[src/rtl/serial_tx_pkg.sv]
// Shared types and constants for the serial pattern transmitter.
package serial_tx_pkg;

    typedef enum logic [1:0] {
        IDLE  = 2'b00,
        SHIFT = 2'b01,
        PAR   = 2'b10,
        DONE  = 2'b11
    } tx_state_t;

    // Level driven on x whenever no frame bit is being sent.
    localparam logic IDLE_X = 1'b0;

endpackage

[src/rtl/tx_bit_counter.sv]
// Saturating bit counter: clears on clr, counts on en, stops at maxval.
module tx_bit_counter #(
    parameter int WIDTH = 4
) (
    input  logic             clk,
    input  logic             reset,
    input  logic             clr,
    input  logic             en,
    input  logic [WIDTH-1:0] maxval,
    output logic [WIDTH-1:0] count,
    output logic             at_max
);

    logic [WIDTH-1:0] count_reg;
    logic [WIDTH-1:0] count_next;

    // Next count: clear has priority, increment only below the ceiling.
    always_comb begin
        count_next = count_reg;
        if (clr) begin
            count_next = '0;
        end else if (en && (count_reg != maxval)) begin
            count_next = count_reg + 1'b1;
        end
    end

    // Count register with asynchronous active-low clear.
    always_ff @(posedge clk or negedge reset) begin
        if (!reset) begin
            count_reg <= '0;
        end else begin
            count_reg <= count_next;
        end
    end

    assign count  = count_reg;
    assign at_max = (count_reg == maxval);

endmodule

[src/rtl/serial_pattern_tx.sv]
// Serial pattern transmitter: accepts a word over valid/ready and shifts it
// out one bit per clock on x, qualified by x_valid, with a done pulse after
// the last bit. Define SERIAL_TX_PARITY_EN to append an even parity bit.
module serial_pattern_tx
    import serial_tx_pkg::*;
#(
    parameter int SIZE      = 8,
    parameter int MSB_FIRST = 1
) (
    input  logic            clk,
    input  logic            reset,
    input  logic            load_valid,
    output logic            load_ready,
    input  logic [SIZE-1:0] load_data,
    input  logic            abort,
    output logic            x,
    output logic            x_valid,
    output logic            busy,
    output logic            done
);

    localparam int              CNT_W     = $clog2(SIZE + 1);
    localparam logic [CNT_W-1:0] MAX_COUNT = CNT_W'(SIZE - 1);
    // Bit position that is on x while shifting.
    localparam int              HEAD_IDX  = (MSB_FIRST != 0) ? SIZE - 1 : 0;

    tx_state_t        state_reg;
    tx_state_t        state_next;
    logic [SIZE-1:0]  shift_data_reg;
    logic [SIZE-1:0]  shift_data_next;
    logic [SIZE-1:0]  shifted_data;
    logic [CNT_W-1:0] bit_count;
    logic             bit_at_max;
    logic             accept;
    logic             shifting;
    logic             last_bit;

    assign accept   = (state_reg == IDLE) && load_valid;
    assign shifting = (state_reg == SHIFT);
    assign last_bit = (bit_count == MAX_COUNT);

    // Word moved one place toward the head; the vacated end fills with zero.
    genvar gi;
    generate
        for (gi = 0; gi < SIZE; gi++) begin : g_shift
            if (MSB_FIRST != 0) begin : g_msb
                if (gi == 0) begin : g_fill
                    assign shifted_data[gi] = 1'b0;
                end else begin : g_move
                    assign shifted_data[gi] = shift_data_reg[gi-1];
                end
            end else begin : g_lsb
                if (gi == SIZE - 1) begin : g_fill
                    assign shifted_data[gi] = 1'b0;
                end else begin : g_move
                    assign shifted_data[gi] = shift_data_reg[gi+1];
                end
            end
        end
    endgenerate

    // Bit index within the frame; cleared at every accept, held once at the ceiling.
    tx_bit_counter #(
        .WIDTH (CNT_W)
    ) u_bit_counter (
        .clk    (clk),
        .reset  (reset),
        .clr    (accept),
        .en     (shifting && !bit_at_max),
        .maxval (MAX_COUNT),
        .count  (bit_count),
        .at_max (bit_at_max)
    );

    // Shift register: capture at the handshake, advance once per SHIFT cycle.
    always_comb begin
        shift_data_next = shift_data_reg;
        if (accept) begin
            shift_data_next = load_data;
        end else if (shifting) begin
            shift_data_next = shifted_data;
        end
    end

    // Shift register storage.
    always_ff @(posedge clk or negedge reset) begin
        if (!reset) begin
            shift_data_reg <= '0;
        end else begin
            shift_data_reg <= shift_data_next;
        end
    end

`ifdef SERIAL_TX_PARITY_EN
    logic parity_reg;
    logic parity_next;

    // Even parity of the word as it was accepted.
    always_comb begin
        parity_next = parity_reg;
        if (accept) begin
            parity_next = ^load_data;
        end
    end

    // Parity bit storage.
    always_ff @(posedge clk or negedge reset) begin
        if (!reset) begin
            parity_reg <= 1'b0;
        end else begin
            parity_reg <= parity_next;
        end
    end
`endif

    // Next-state logic; a handshake beats abort in IDLE since abort only acts in SHIFT/PAR.
    always_comb begin
        state_next = state_reg;
        case (state_reg)
            IDLE: begin
                if (load_valid) begin
                    state_next = SHIFT;
                end
            end
            SHIFT: begin
                if (abort) begin
                    state_next = IDLE;
                end else if (last_bit) begin
`ifdef SERIAL_TX_PARITY_EN
                    state_next = PAR;
`else
                    state_next = DONE;
`endif
                end
            end
            PAR: begin
                if (abort) begin
                    state_next = IDLE;
                end else begin
                    state_next = DONE;
                end
            end
            DONE: begin
                state_next = IDLE;
            end
            default: begin
                state_next = IDLE;
            end
        endcase
    end

    // State register.
    always_ff @(posedge clk or negedge reset) begin
        if (!reset) begin
            state_reg <= IDLE;
        end else begin
            state_reg <= state_next;
        end
    end

    // Moore output decode from the current state and stored data.
    always_comb begin
        x          = IDLE_X;
        x_valid    = 1'b0;
        busy       = 1'b0;
        done       = 1'b0;
        load_ready = 1'b0;
        case (state_reg)
            IDLE: begin
                load_ready = 1'b1;
            end
            SHIFT: begin
                x       = shift_data_reg[HEAD_IDX];
                x_valid = 1'b1;
                busy    = 1'b1;
            end
            PAR: begin
`ifdef SERIAL_TX_PARITY_EN
                x       = parity_reg;
`else
                x       = IDLE_X;
`endif
                x_valid = 1'b1;
                busy    = 1'b1;
            end
            DONE: begin
                done = 1'b1;
            end
            default: begin
                x = IDLE_X;
            end
        endcase
    end

endmodule

[config.mk]
export PLATFORM = ihp-sg13g2
export DESIGN_NAME = serial_pattern_tx
export DESIGN_NICKNAME = d
export VERILOG_FILES = /design/src/rtl/serial_tx_pkg.sv /design/src/rtl/tx_bit_counter.sv /design/src/rtl/serial_pattern_tx.sv
export SDC_FILE = /design/constraint.sdc
export NUM_CORES = 1
export LEC_CHECK = 0
export BUFFER_PORTS_ARGS = -buffer_cell sg13g2_buf_2
export CORE_AREA = 20 20 110 91
export CTS_CLUSTER_SIZE = 4
export DETAILED_ROUTE_END_ITERATION = 12
export DIE_AREA = 0 0 130 111
export GPL_ROUTABILITY_DRIVEN = 0
export PLACE_DENSITY = 0.51
export SLEW_MARGIN = 15
export SYNTH_ARGS = -nofsm -noshare
export SYNTH_HDL_FRONTEND = slang
export SYNTH_HIERARCHICAL = 1
export SYNTH_SLANG_ARGS = --single-unit
[constraint.sdc]
create_clock -name clk -period 1.85 [get_ports clk]
set_input_delay 0.4625 -clock clk [delete_from_list [all_inputs] [get_ports clk]]
set_output_delay 0.4625 -clock clk [all_outputs]
set_load 0.005 [all_outputs]
==> Word-level counts from Yosys, hierarchy flattened <==
Index checks and enable logic that the tools add are counted.
{ "op_classes": {"n_mul": 0, "n_addsub": 1, "reduce_logical": 9, "mux": 13, "bitwise": 0, "div": 0, "n_shift": 0, "n_lt_le_gt_ge": 0, "n_eq_ne": 7} }
{ "op_table": {"columns": ["op", "n"], "rows": [
  ["8-bit two-way mux", 2],
  ["2-bit two-way mux", 4],
  ["4-bit two-way mux", 2],
  ["2-bit one-hot mux with 4 select lines", 1],
  ["4-bit by 1-bit adder with 4-bit output, second input constant", 1],
  ["2-bit equality test, second input constant", 2],
  ["4-bit by 3-bit equality test with 1-bit output, second input constant", 1],
  ["1-bit two-way mux", 4],
  ["4-bit by 3-bit inequality test with 1-bit output, second input constant", 1],
  ["2-bit nonzero test", 2],
  ["1-bit logical AND", 3],
  ["3-bit inequality test, second input constant", 1],
  ["2-bit by 1-bit equality test with 1-bit output, second input constant", 1],
  ["2-bit logical NOT", 1],
  ["2-bit inequality test, second input constant", 1],
  ["2-bit AND reduction", 1],
  ["2-bit OR reduction", 1],
  ["1-bit logical NOT", 1]
]} }
{ "word_totals": {"n_memories": 0, "ram_bits": 0, "latch_bits": 0, "word_cells": 33, "ff_bits": 14, "mem_bits_ro": 0} }

==> Logic depth before layout (Yosys ltp) <==
Gate-level depths: netlist of the first run.
{ "logic_depth": {"depth_word": 6, "ltp_mapped": 7, "ltp_nobuf": 7} }

==> Modules after synthesis <==
Netlist of the first run, hierarchy kept.
{ "by_module_without_submodules": {"columns": ["module", "area_per_inst_um2", "n_inst", "seq_area_each_um2", "cells_per_inst"], "rows": [
  ["serial_pattern_tx", 994.1, 1, 489.9, 62],
  ["tx_bit_counter", 489.9, 1, 196.0, 30]
]} }

==> Worst setup path after synthesis of the first run <==
Ideal clock, no wire load.
{ "synth_timing": {"path_type": "register -> register", "startpoint": "register u_bit_counter.count_reg[3], in the netlist u_bit_counter/count[3]", "endpoint": "register u_bit_counter.count_reg[3], in the netlist u_bit_counter/count[3]", "slack_ns": 0.744, "required_time_ns": 1.728, "period_less_slack_ns": 1.106, "path_stages_with_launch": 8, "arrival_time_ns": 0.985, "cell_sequence": "dfrbpq_1 -> xor2_1 -> nor3_2 -> and2_1 -> nor2b_1 -> nand4_1 -> a21oi_1 -> mux2_1"} }
{ "synth_between": {"elab_chain_len": 5, "word_cells_on_any_way": 9, "cone_classes": "add/sub: 1; eq/ne: 2; mux: 2; reduce/logical: 4"} }
{ "synth_rtl": {"columns": ["item", "line_no", "source"], "rows": [
  ["from (decl)", "tx_bit_counter.sv:14", "logic [WIDTH-1:0] count_reg;"],
  ["from (signal assigned)", "tx_bit_counter.sv:32", "count_reg <= count_next;"],
  ["4-bit by 3-bit equality test with 1-bit output", "tx_bit_counter.sv:37", "assign at_max = (count_reg == maxval);"],
  ["via bit_at_max", "serial_pattern_tx.sv:33", "logic bit_at_max;"],
  ["1-bit logical NOT", "serial_pattern_tx.sv:69", ".en (shifting && !bit_at_max),"],
  ["1-bit logical AND", "serial_pattern_tx.sv:69", null],
  ["1-bit logical AND", "tx_bit_counter.sv:22", "end else if (en && (count_reg != maxval)) begin"],
  ["2-bit nonzero test (no line)", null, null]
]} }
The timed path passes the listed nets, and every way through them passes these cells. The select of a mux whose other input is x is not followed.
A chain may end at the register's enable or synchronous reset.

==> Final worst setup path of the first run <==
{ "layout_timing": {"startpoint": "register state_reg[0]", "endpoint": "output busy"} }
{ "layout_between": {"elab_chain_len": 3, "word_cells_on_any_way": 4, "cone_classes": "eq/ne: 2; mux: 1; reduce/logical: 1"} }
{ "layout_rtl": {"columns": ["item", "line_no", "source"], "rows": [
  ["from (decl)", "serial_pattern_tx.sv:27", "tx_state_t state_reg;"],
  ["from (signal assigned)", "serial_pattern_tx.sv:157", "state_reg <= state_next;"],
  ["2-bit by 1-bit equality test with 1-bit output / 2-bit equality test (equally long branches)", "serial_pattern_tx.sv:168", "case (state_reg)"],
  ["2-bit OR reduction (no line) (*)", null, null],
  ["1-bit two-way mux (*)", "serial_pattern_tx.sv:168", null],
  ["to (decl)", "serial_pattern_tx.sv:18", "output logic busy,"]
]} }
Mark *: on every way between the ends. The rest lies on a longest branch, timed or not.

==> results of run 1 <==
==> layout by cell type, fill, tap and decap left out <==
master and count:
buf_1 3, nand3b_1 1, tiehi 7, tielo 1
a21o_1 1, buf_4 3, nand3_1 5, nor2b_1 5
or2_1 1, nand2_1 5, a21oi_1 5, nor2b_2 1
nor2_2 2, nor2_1 3, inv_1 7, nand4_1 2
a22oi_1 6, dfrbpq_1 14, xor2_1 3, mux2_1 4
buf_2 16, o21ai_1 7, nand2b_2 1, nand2b_1 9
xnor2_1 1, and2_1 4, nor3_2 1
==> tightest hold or removal path, stage by stage (launching register included) <==
cell      delay [ps]
dfrbpq_1         180
inv_1             30
a22oi_1           50
==> worst min-delay path by stage <==
stage | start | end | slack (ps) | cells past startpoint
after CTS | shift_data_reg[4] | shift_data_reg[4] | 300 | 2
after global routing | shift_data_reg[1] | shift_data_reg[1] | 320 | 2
after floorplan | shift_data_reg[5] | shift_data_reg[5] | 260 | 2
after detailed placement | shift_data_reg[5] | shift_data_reg[5] | 290 | 2
final | shift_data_reg[4] | shift_data_reg[4] | 300 | 2
after global placement | shift_data_reg[0] | shift_data_reg[0] | 280 | 2
==> final cells by class <==
cell class	instances	area (um2)	share of cell area, %
inverters	7	38.1	2.26
flip-flops and latches	14	686	40.7
clock buffers	3	43.5	2.58
repair buffers	19	167	9.90
multi-input cells	67	693	41.1
tie cells	8	58.1	3.44
==> per-layer routing <==
layer | wire (um) | GRT usage [%] | share of wire (%) | up-vias
Metal1 | - | - | - | 364
Metal2 | 1420 | 6.91 | 55 | 275
Metal3 | 1160 | 3.94 | 45 | 4
Metal4 | 16 | 0 | 0.62 | 0
Metal5 | 0 | 0 | 0 | -
==> kinds of logic (layout without fill, tap and decap cells) <==
logic type	after synthesis	in the layout	share of synthesized area, %
and+or+nand+nor	40	40	25.3
AOI/OAI and AO/OA	19	19	12.6
DFF	14	14	46.2
buffers and inverters	9	29	6.11
xor gates and xnor gates	4	4	3.91
muxes	4	4	4.89
other	2	8	0.978
==> through the flow <==
stage	util (%)	total power [uW]	worst slack (ps)
6_report	27.6	816	464
5_1_grt	27.6	859	379
4_1_cts	27.6	824	443
3_5_place_dp	26.9	700	617
3_3_place_gp	26.9	698	651
2_1_floorplan	-	661	744
==> power groups by stage <==
| stage | logic (uW) | registers [uW] | clock network [uW] |
|---|---|---|---|
| finish | 168 | 526 | 122 |
| global route | 188 | 533 | 138 |
| CTS | 169 | 527 | 128 |
| detailed placement | 167 | 533 | 0 |
| global placement | 165 | 532 | 0 |
| floorplan | 138 | 523 | 0 |
==> impl_results.md, run 1 <==
* Remaining DRCs at 0
* Final setup TNS at 0 ps
* Dpl cells at 115
* Deepest clock path buffer count at 2
* Chip width at 130 um
* Max-cap violation count at 0
* Worst setup EP type: output pin
* Setup Fix Bufs, Post-CTS at 0
* Netlist cell types at 26
* Required @ worst endpoint at 1390 ps
* Iteration-0 DRC Markers at 15
* Largest net degree at the start of global routing at 9
* Post-synth top cells: 14 x dfrbpq_1, 9 x nand2b_1, 7 x inv_1, 7 x o21ai_1, 6 x a22oi_1
* Slowest CP cell: dfrbpq_1
* Crit path largest cell delay at 230 ps
* Post-Layout Cell Count at 118
* Seq cells post-synth at 14
* Status: finished clean
* Slew HR at 91.4%
* Max-fanout violation count at 0
* Post_cts resized at 0
* Min Tclk post-route at 1390 ps
* Post-synth top area share at 46.2%
* Most used DFF post-synth: dfrbpq_1
* Setup CP Type: flop to output pin
* GRT overflow at 0
* Min-Delay Path Class: flop to flop
* CP endpoint: busy
* Worst EP arrival at 920 ps
* Clock Skews at 0.430 ps
* CP Cell Sequence: buf_1 > nand2b_1 > nand2b_1 > buf_2
* Crit path max-delay family: buffers and inverters
* Sequential share of power at 64.4%
* Area grow syn2layout at 13.6%
* Psw at 174 uW
* Gr usage total at 2.60%
* Setup violations, final at 0
* Critical R2R Launch: u_bit_counter/count[3]
* R2R depth at 7
* WL per Instance at 22.0 um
* Combinational Power Share at 20.6%
* Synth Cell Area at 0.00148 mm2
* Yosys synthesis warning count at 4
* Leak Pwr at 0.277 uW
* DP HPWL at 2070 um
* Worst-case vdd ir drop at 2180 uV
* Vias/cell at 5.45
* Synth area leaders: dfrbpq_1 46%, nand2b_1 5.5%, mux2_1 4.9%
* Hold buffers post-CTS at 0
* Top cell by count, worst path: nand2b_1
* Antenna viol nets, final at 0
* Reg clk slew, reported paths at 50 ps
* Placed cell areas at 0.00164 mm2
* H-tree levels at 1
* Design area at 0.00169 mm2
* Port-buffer cells at 16
* Area of the core at 0.00611 mm2
* Post-synthesis cell count at 92
* Share of layout cells above drive strength 1 at 20.3%
* Power per cell area at 484 mW/mm2
* Drt total wl at 2600 um
* Initial Util at 24.3%
* Setup crit start: state_reg[0]
* Die Ht at 111 um
* Hold slack at 301 ps
* Slew Limit Fails at 0
* Period utilisation layout at 74.9%
* Critical path depth at 4
* Cell Int Power at 641 uW
* RSZ-0062 raised after global routing: false
* I/O Pins at 17
* CTS root buffer: buf_4
* Clock share of power at 15.0%
* Synthesized area per cell at 16.1 um2
* FMAX at 722 MHz
* Vias at 643
* Hold Violations, Final at 0
* Crit Path Max Fanout at 7
* Die area at 0.0144 mm2
* Reg2reg setup slack at 620 ps
* CP bufs+invs at 2
* Crit Reg-Reg Endpoint: u_bit_counter/count[3]
* Cts bufs inserted at 3
* Vias in the first global route at 715
* Most common cell in the synthesized netlist: dfrbpq_1
* Worst-Margin Slew at 216 ps
* First-pass GRT wire length at 4310 um
* Antenna Cells at 0
* Yosys top cell by area: dfrbpq_1
* TritonCTS Sinks at 14
* Drt pass-1 iters at 4
* N_taps at 0
* Nets at 132
* Worst skew pair latency at 170 ps
* Initial antenna violation count at 0
* Cell row count at 18
* Sequential area share after synthesis at 46.2%
* Startpoint types: flop
* Largest register FFs at 8
* Fillers at 445
* CTS tree: done
* Net Sw Frac at 21.4%
Note: power is estimated with default switching activity, not from simulation.
==> run 2, diff against run 1 <==
--- a/config.mk
+++ b/config.mk
@@ -5,13 +5,14 @@
 export SDC_FILE = /design/constraint.sdc
 export NUM_CORES = 1
 export LEC_CHECK = 0
+export ABC_AREA = 1
 export BUFFER_PORTS_ARGS = -buffer_cell sg13g2_buf_2
-export CORE_AREA = 20 20 110 91
+export CORE_AREA = 20 20 109 90
 export CTS_CLUSTER_SIZE = 4
 export DETAILED_ROUTE_END_ITERATION = 12
-export DIE_AREA = 0 0 130 111
+export DIE_AREA = 0 0 129 110
 export GPL_ROUTABILITY_DRIVEN = 0
-export PLACE_DENSITY = 0.51
+export PLACE_DENSITY = 0.53
 export SLEW_MARGIN = 15
 export SYNTH_ARGS = -nofsm -noshare
 export SYNTH_HDL_FRONTEND = slang
==> constraint.sdc (replaced) <==
create_clock -name clk -period 1.2 [get_ports clk]
set_input_delay 0.3 -clock clk [delete_from_list [all_inputs] [get_ports clk]]
set_output_delay 0.3 -clock clk [all_outputs]
set_load 0.005 [all_outputs]
==> impl_results.md, run 2 <==
* Remaining DRCs at 0
* Most common cell in the synthesized netlist: nand2_1
* Post-synth top area share at 47.4%
* Post-synth top cells: 34 x nand2_1, 16 x nand3_1, 14 x dfrbpq_1
* RSZ-0062 raised after global routing: false
* Die Ht at 110 um
* Antenna viol nets, final at 0
* Hold Path Depth at 3
* DP HPWL at 2120 um
* WL per Instance at 20.4 um
* TritonCTS Sinks at 14
* Max-cap violation count at 0
* Die area at 0.0142 mm2
* Area grow syn2layout at 16.1%
* Cell row count at 17
* CP Cell Sequence: nand2_1 > nor2b_1 > buf_2
* Min Tclk post-route at 1070 ps
* Deepest clock path buffer count at 2
* Final setup TNS at 0 ps
* Most used DFF post-synth: dfrbpq_1
* Routed Metal3 length at 1420 um
* Initial Util at 25.3%
* Antenna Cells at 0
* Yosys top cell by area: dfrbpq_1
* Slowest CP cell: dfrbpq_1
* CTS tree: done
* Metal4 WL at 49 um
* I/O Pins at 17
* H-tree levels at 1
* Post-synthesis cell count at 106
* Vias at 706
* Required @ worst endpoint at 900 ps
* FMAX at 938 MHz
* Largest net degree at the start of global routing at 9
* Synthesized area per cell at 13.6 um2
* Vias/cell at 5.39
* Worst-case vdd ir drop at 11900 uV
* Slew Limit Fails at 0
* Fillers at 411
* Top Layer Used: Metal4
* Synth Cell Area at 0.00145 mm2
* Min-Delay Path Class: input pin to flop
* Setup CP Type: flop to output pin
* Drt pass-1 iters at 4
* Max-fanout violation count at 0
* Cts bufs inserted at 3
* Largest register FFs at 8
* Hold Violations, Final at 0
* Slew HR at 93.3%
* Nets at 145
* Crit Path Max Fanout at 7
* Initial antenna violation count at 0
* Power per cell area at 1080 mW/mm2
* R2R depth at 10
* Drt total wl at 2680 um
* Crit path largest cell delay at 250 ps
* Iteration-0 DRC Markers at 35
* Most frequent cells in the layout: 34 x nand2_1, 18 x buf_2, 16 x nand3_1
* Startpoint types: flop
* N_taps at 0
* Synth area leaders: dfrbpq_1 47%, nand2_1 17%, nand3_1 10%
* GRT overflow at 0
* Worst-Margin Slew at 167 ps
* First-pass GRT wire length at 4580 um
* Chip width at 129 um
* Reg clk slew, reported paths at 50 ps
* Worst setup EP type: output pin
* Worst EP arrival at 770 ps
* Worst skew pair latency at 170 ps
* Most common cell after layout, fill and taps aside: nand2_1
* Vias in the first global route at 776
* Status: finished clean
* Share of layout cells above drive strength 1 at 19.8%
* Period utilisation layout at 88.9%
* Clock Skews at 1.09 ps
* Yosys synthesis warning count at 4
* Metal2 wire length at 1200 um
* Setup Fix Bufs, Post-CTS at 0
* Setup violations, final at 0
* Gr usage total at 2.90%
* CTS root buffer: buf_4
* Core Util, Final at 29.4%
* Area of the core at 0.00571 mm2
* Seq cells post-synth at 14
* Port-buffer cells at 16
* Netlist cell types at 19
* Sequential area share after synthesis at 47.4%
* Leak Pwr at 0.252 uW
run 2: changes by cell type after synthesis, moves of 2 or more:
cell / delta
nand2b_1: -9
a22oi_1: -6
mux2_1: -4
nor2b_1: -3
nor2_1: +6
nand3_1: +11
inv_1: +3
nor2_2: -2
o21ai_1: -5
xor2_1: +2
nand2_1: +29
and2_1: -4
run 2: critical path: cells and delay by family (launching register included):
kind                   cells  cell delay (ps)
buffers and inverters      1               90
AND/OR/NAND/NOR            2              250
flip-flops                 1              250
run 2: repair_timing:
item / CTS / global route
gates resized for setup: 0 / 3
setup endpoints to repair: 0 / 4
hold buffers: 0 / 0
hold endpoints to repair: 0 / 0
run 2: path summary, 6_finish.rpt:
path,start,to,slack [ps]
max reg2reg,u_bit_counter/count[3],u_bit_counter/count[2],160
min,load_data[0],shift_data_reg[0],290
max,state_reg[0],x,130
min in group asynchronous,reset,u_bit_counter/count[1],370
max in group asynchronous,reset,shift_data_reg[1],620
min reg2reg,shift_data_reg[0],shift_data_reg[0],290
run 2: power by group:
part	total, uW	switching, uW	internal, uW
registers	1020	102	918
logic	606	341	265
clock network	187	94.7	92.3
total	1810	538	1270
run 2: cell families after synthesis:
kind of cell	count (synthesis)	share of synthesized area, %
flip-flops	14	47.4
buffers and inverters	13	5.77
other	2	1.00
AND/OR/NAND/NOR	66	37.0
AO/OA/AOI/OAI	6	3.76
XOR/XNOR	5	5.02
run 2: through the flow:
stage	total power (uW)	setup WS, ps	cells	hold WS, ps	cell area [um2]
finish	1810	133	131	288	1680
global route	1950	1.32	131	289	1680
floorplan	1420	204	108	266	1460
global placement	1610	216	128	279	1630
detailed placement	1620	136	128	283	1630
CTS	1810	98.7	131	282	1670
run 2: area by class of cell:
class	count	area [um2]	share of cell area, %
clock buffers	3	43.5	2.59
inverters	11	61.7	3.68
multi-input cells	77	662	39.5
flip-flops and latches	14	689	41.1
tie cells	4	29.0	1.73
repair buffers	22	192	11.5
run 2: metal layers:
metal | GRT usage, % | vias up
Metal1 | - | 392
Metal2 | 6.22 | 304
Metal3 | 5.45 | 10
Metal4 | 0 | 0
Metal5 | 0 | -
==> run 3, diff against run 2 <==
--- a/config.mk
+++ b/config.mk
@@ -7,14 +7,13 @@
 export LEC_CHECK = 0
 export ABC_AREA = 1
 export BUFFER_PORTS_ARGS = -buffer_cell sg13g2_buf_2
-export CORE_AREA = 20 20 109 90
+export CORE_AREA = 20 20 93 96
 export CTS_CLUSTER_SIZE = 4
 export DETAILED_ROUTE_END_ITERATION = 12
-export DIE_AREA = 0 0 129 110
+export DIE_AREA = 0 0 113 116
 export GPL_ROUTABILITY_DRIVEN = 0
-export PLACE_DENSITY = 0.53
+export PLACE_DENSITY = 0.52
 export SLEW_MARGIN = 15
 export SYNTH_ARGS = -nofsm -noshare
 export SYNTH_HDL_FRONTEND = slang
-export SYNTH_HIERARCHICAL = 1
 export SYNTH_SLANG_ARGS = --single-unit
==> constraint.sdc (replaced) <==
create_clock -name clk -period 1.3 [get_ports clk]
set_input_delay 0.325 -clock clk [delete_from_list [all_inputs] [get_ports clk]]
set_output_delay 0.325 -clock clk [all_outputs]
set_load 0.005 [all_outputs]
==> impl_results.md, run 3 <==
* Antenna Cells at 0
* CTS tree: done
* Drt pass-1 iters at 3
* Most used DFF post-synth: dfrbpq_1
* Power per cell area at 1120 mW/mm2
* Required @ worst endpoint at 980 ps
* Post-synth top cells: 14 x dfrbpq_1, 14 x inv_1, 8 x nand2_1, 8 x o21ai_1, 7 x a22oi_1
* Die Ht at 116 um
* Worst setup EP type: output pin
* Cell row count at 19
* DP HPWL at 1830 um
* CP Cell Sequence: nand2_2 > nor2_1 > buf_2
* FMAX at 930 MHz
* Reg clk slew, reported paths at 50 ps
* Min Tclk post-route at 1080 ps
* Drt total wl at 2240 um
* Synth area leaders: dfrbpq_1 54%, inv_1 6.0%, a22oi_1 6.0%
* Deepest clock path buffer count at 2
* Post_cts resized at 0
* Remaining DRCs at 0
* Leak Pwr at 0.239 uW
* Chip width at 113 um
* Worst-Margin Slew at 158 ps
* RSZ-0062 raised after global routing: false
* Period utilisation layout at 82.7%
* Crit path largest cell delay at 250 ps
* Most frequent cells in the layout: 17 x buf_2, 14 x inv_1, 14 x dfrbpq_1
* GRT overflow at 0
* Clock Skews at 3.61 ps
* Synth Cell Area at 0.00127 mm2
* Hold buffers post-CTS at 0
* Antenna viol nets, final at 0
* Vias/cell at 5.62
* Net Sw Frac at 29.5%
* Sequential cell area at 686 um2
* Slowest CP cell: dfrbpq_1
* Synthesized area per cell at 15.9 um2
* CP bufs+invs at 1
* Initial antenna violation count at 0
* Combinational Power Share at 32.8%
* Yosys synthesis warning count at 1
* Die area at 0.0131 mm2
* Min-Delay Path Class: flop to flop
* Sequential share of power at 56.8%
* Gr usage total at 2.38%
* First-pass GRT wire length at 3540 um
* Worst EP arrival at 750 ps
* Total nets after synthesis at 92
* Slew HR at 93.7%
* Netlist cell types at 19
* Fillers at 364
* Initial Util at 24.4%
* Iteration-0 DRC Markers at 33
* H-tree levels at 1
* WL per Instance at 22.4 um
* Psw at 479 uW
* Crit path max-delay family: flip-flops
* Yosys top cell by area: dfrbpq_1
* Clock share of power at 10.4%
* Nets at 114
* Multi-input logic area at 454 um2
* Seq cells post-synth at 14
* Vias at 562
* Most common cell after layout, fill and taps aside: buf_2
* Cell Int Power at 1140 uW
* Max-fanout violation count at 0
* Design Power at 1620 uW
* Worst-case vdd ir drop at 5260 uV
* Startpoint types: flop
* Largest net degree at the start of global routing at 9
* N_taps at 0
* Slew Limit Fails at 0
* Setup violations, final at 0
* Setup Fix Bufs, Post-CTS at 0
* Vias in the first global route at 585
* Max-cap violation count at 0
* Sequential area share after synthesis at 53.9%
* Port-buffer cells at 16
* Worst skew pair latency at 170 ps
* Cts bufs inserted at 3
* Post-synth top area share at 53.9%
* Share of layout cells above drive strength 1 at 30.0%
* Status: finished clean
* Area of the core at 0.00521 mm2
* TritonCTS Sinks at 14
* Largest register FFs at 8
* Setup CP Type: flop to output pin
* Area grow syn2layout at 14.3%
* I/O Pins at 17
* Final setup TNS at 0 ps
* Hold Violations, Final at 0
* Post-synthesis cell count at 80
* Crit Path Max Fanout at 5
* CTS root buffer: buf_4
-- run 3: area by class of cell --
cell class	instances	share of cell area, %
inverters	17	6.99
clock buffers	3	3.00
multi-input cells	47	31.2
flip-flops and latches	14	47.2
repair buffers	19	11.6
-- run 3: per-layer routing --
metal,GRT usage [%],share of wire (%),vias to the layer above,wire [um]
Metal5,0,0,-,0
Metal4,0,0,0,0
Metal3,4.56,50,0,1120
Metal2,4.99,50,248,1110
Metal1,-,-,314,-
-- run 3: cells by family (layout without fill, tap and decap cells) --
family / Yosys count / after routing / synth area share, %
and+or+nand+nor: 28 / 28 / 20.3
AOI/OAI and AO/OA: 17 / 17 / 13.1
DFF: 14 / 14 / 53.9
xor gates and xnor gates: 2 / 2 / 2.28
buffers and inverters: 19 / 39 / 10.4
-- run 3: metrics by stage --
stage | worst slack (ps) | hold WS [ps] | instances | util [%] | instance area (um2)
finish | 224 | 310 | 100 | 27.9 | 1450
global route | 185 | 316 | 100 | 27.9 | 1450
CTS | 223 | 310 | 100 | 27.9 | 1450
detailed placement | 283 | 296 | 97 | 27.1 | 1410
global placement | 312 | 288 | 97 | 27.1 | 1410
floorplan | 497 | 277 | 80 | - | 1270
-- run 3: worst register-to-register path, delay by kind of cell, from the launching register on --
kind	cells	stage delay, ps
flops	1	240
simple gates	2	250
buf+inv	2	200
compound gates	2	160
-- run 3: final timing paths --
| check | start | to | slack [ps] | cells after the start |
|---|---|---|---|---|
| worst min-delay path | shift_data_reg[4] | shift_data_reg[4] | 310 | 2 |
| min in group asynchronous | reset | state_reg[0] | 390 | 1 |
| worst max register to register | state_reg[0] | shift_data_reg[2] | 320 | 6 |
| worst min register to register | shift_data_reg[4] | shift_data_reg[4] | 310 | 2 |
| max in group asynchronous | reset | shift_data_reg[2] | 710 | 2 |
| worst max-delay path | state_reg[0] | x | 220 | 3 |
-- run 3: power by group through the flow --
stage / sequential, uW / combinational (uW) / clock (uW)
2_1_floorplan: 913 / 402 / 0
3_3_place_gp: 928 / 519 / 0
3_5_place_dp: 933 / 535 / 0
4_1_cts: 922 / 543 / 173
5_1_grt: 935 / 594 / 187
6_report: 922 / 533 / 168
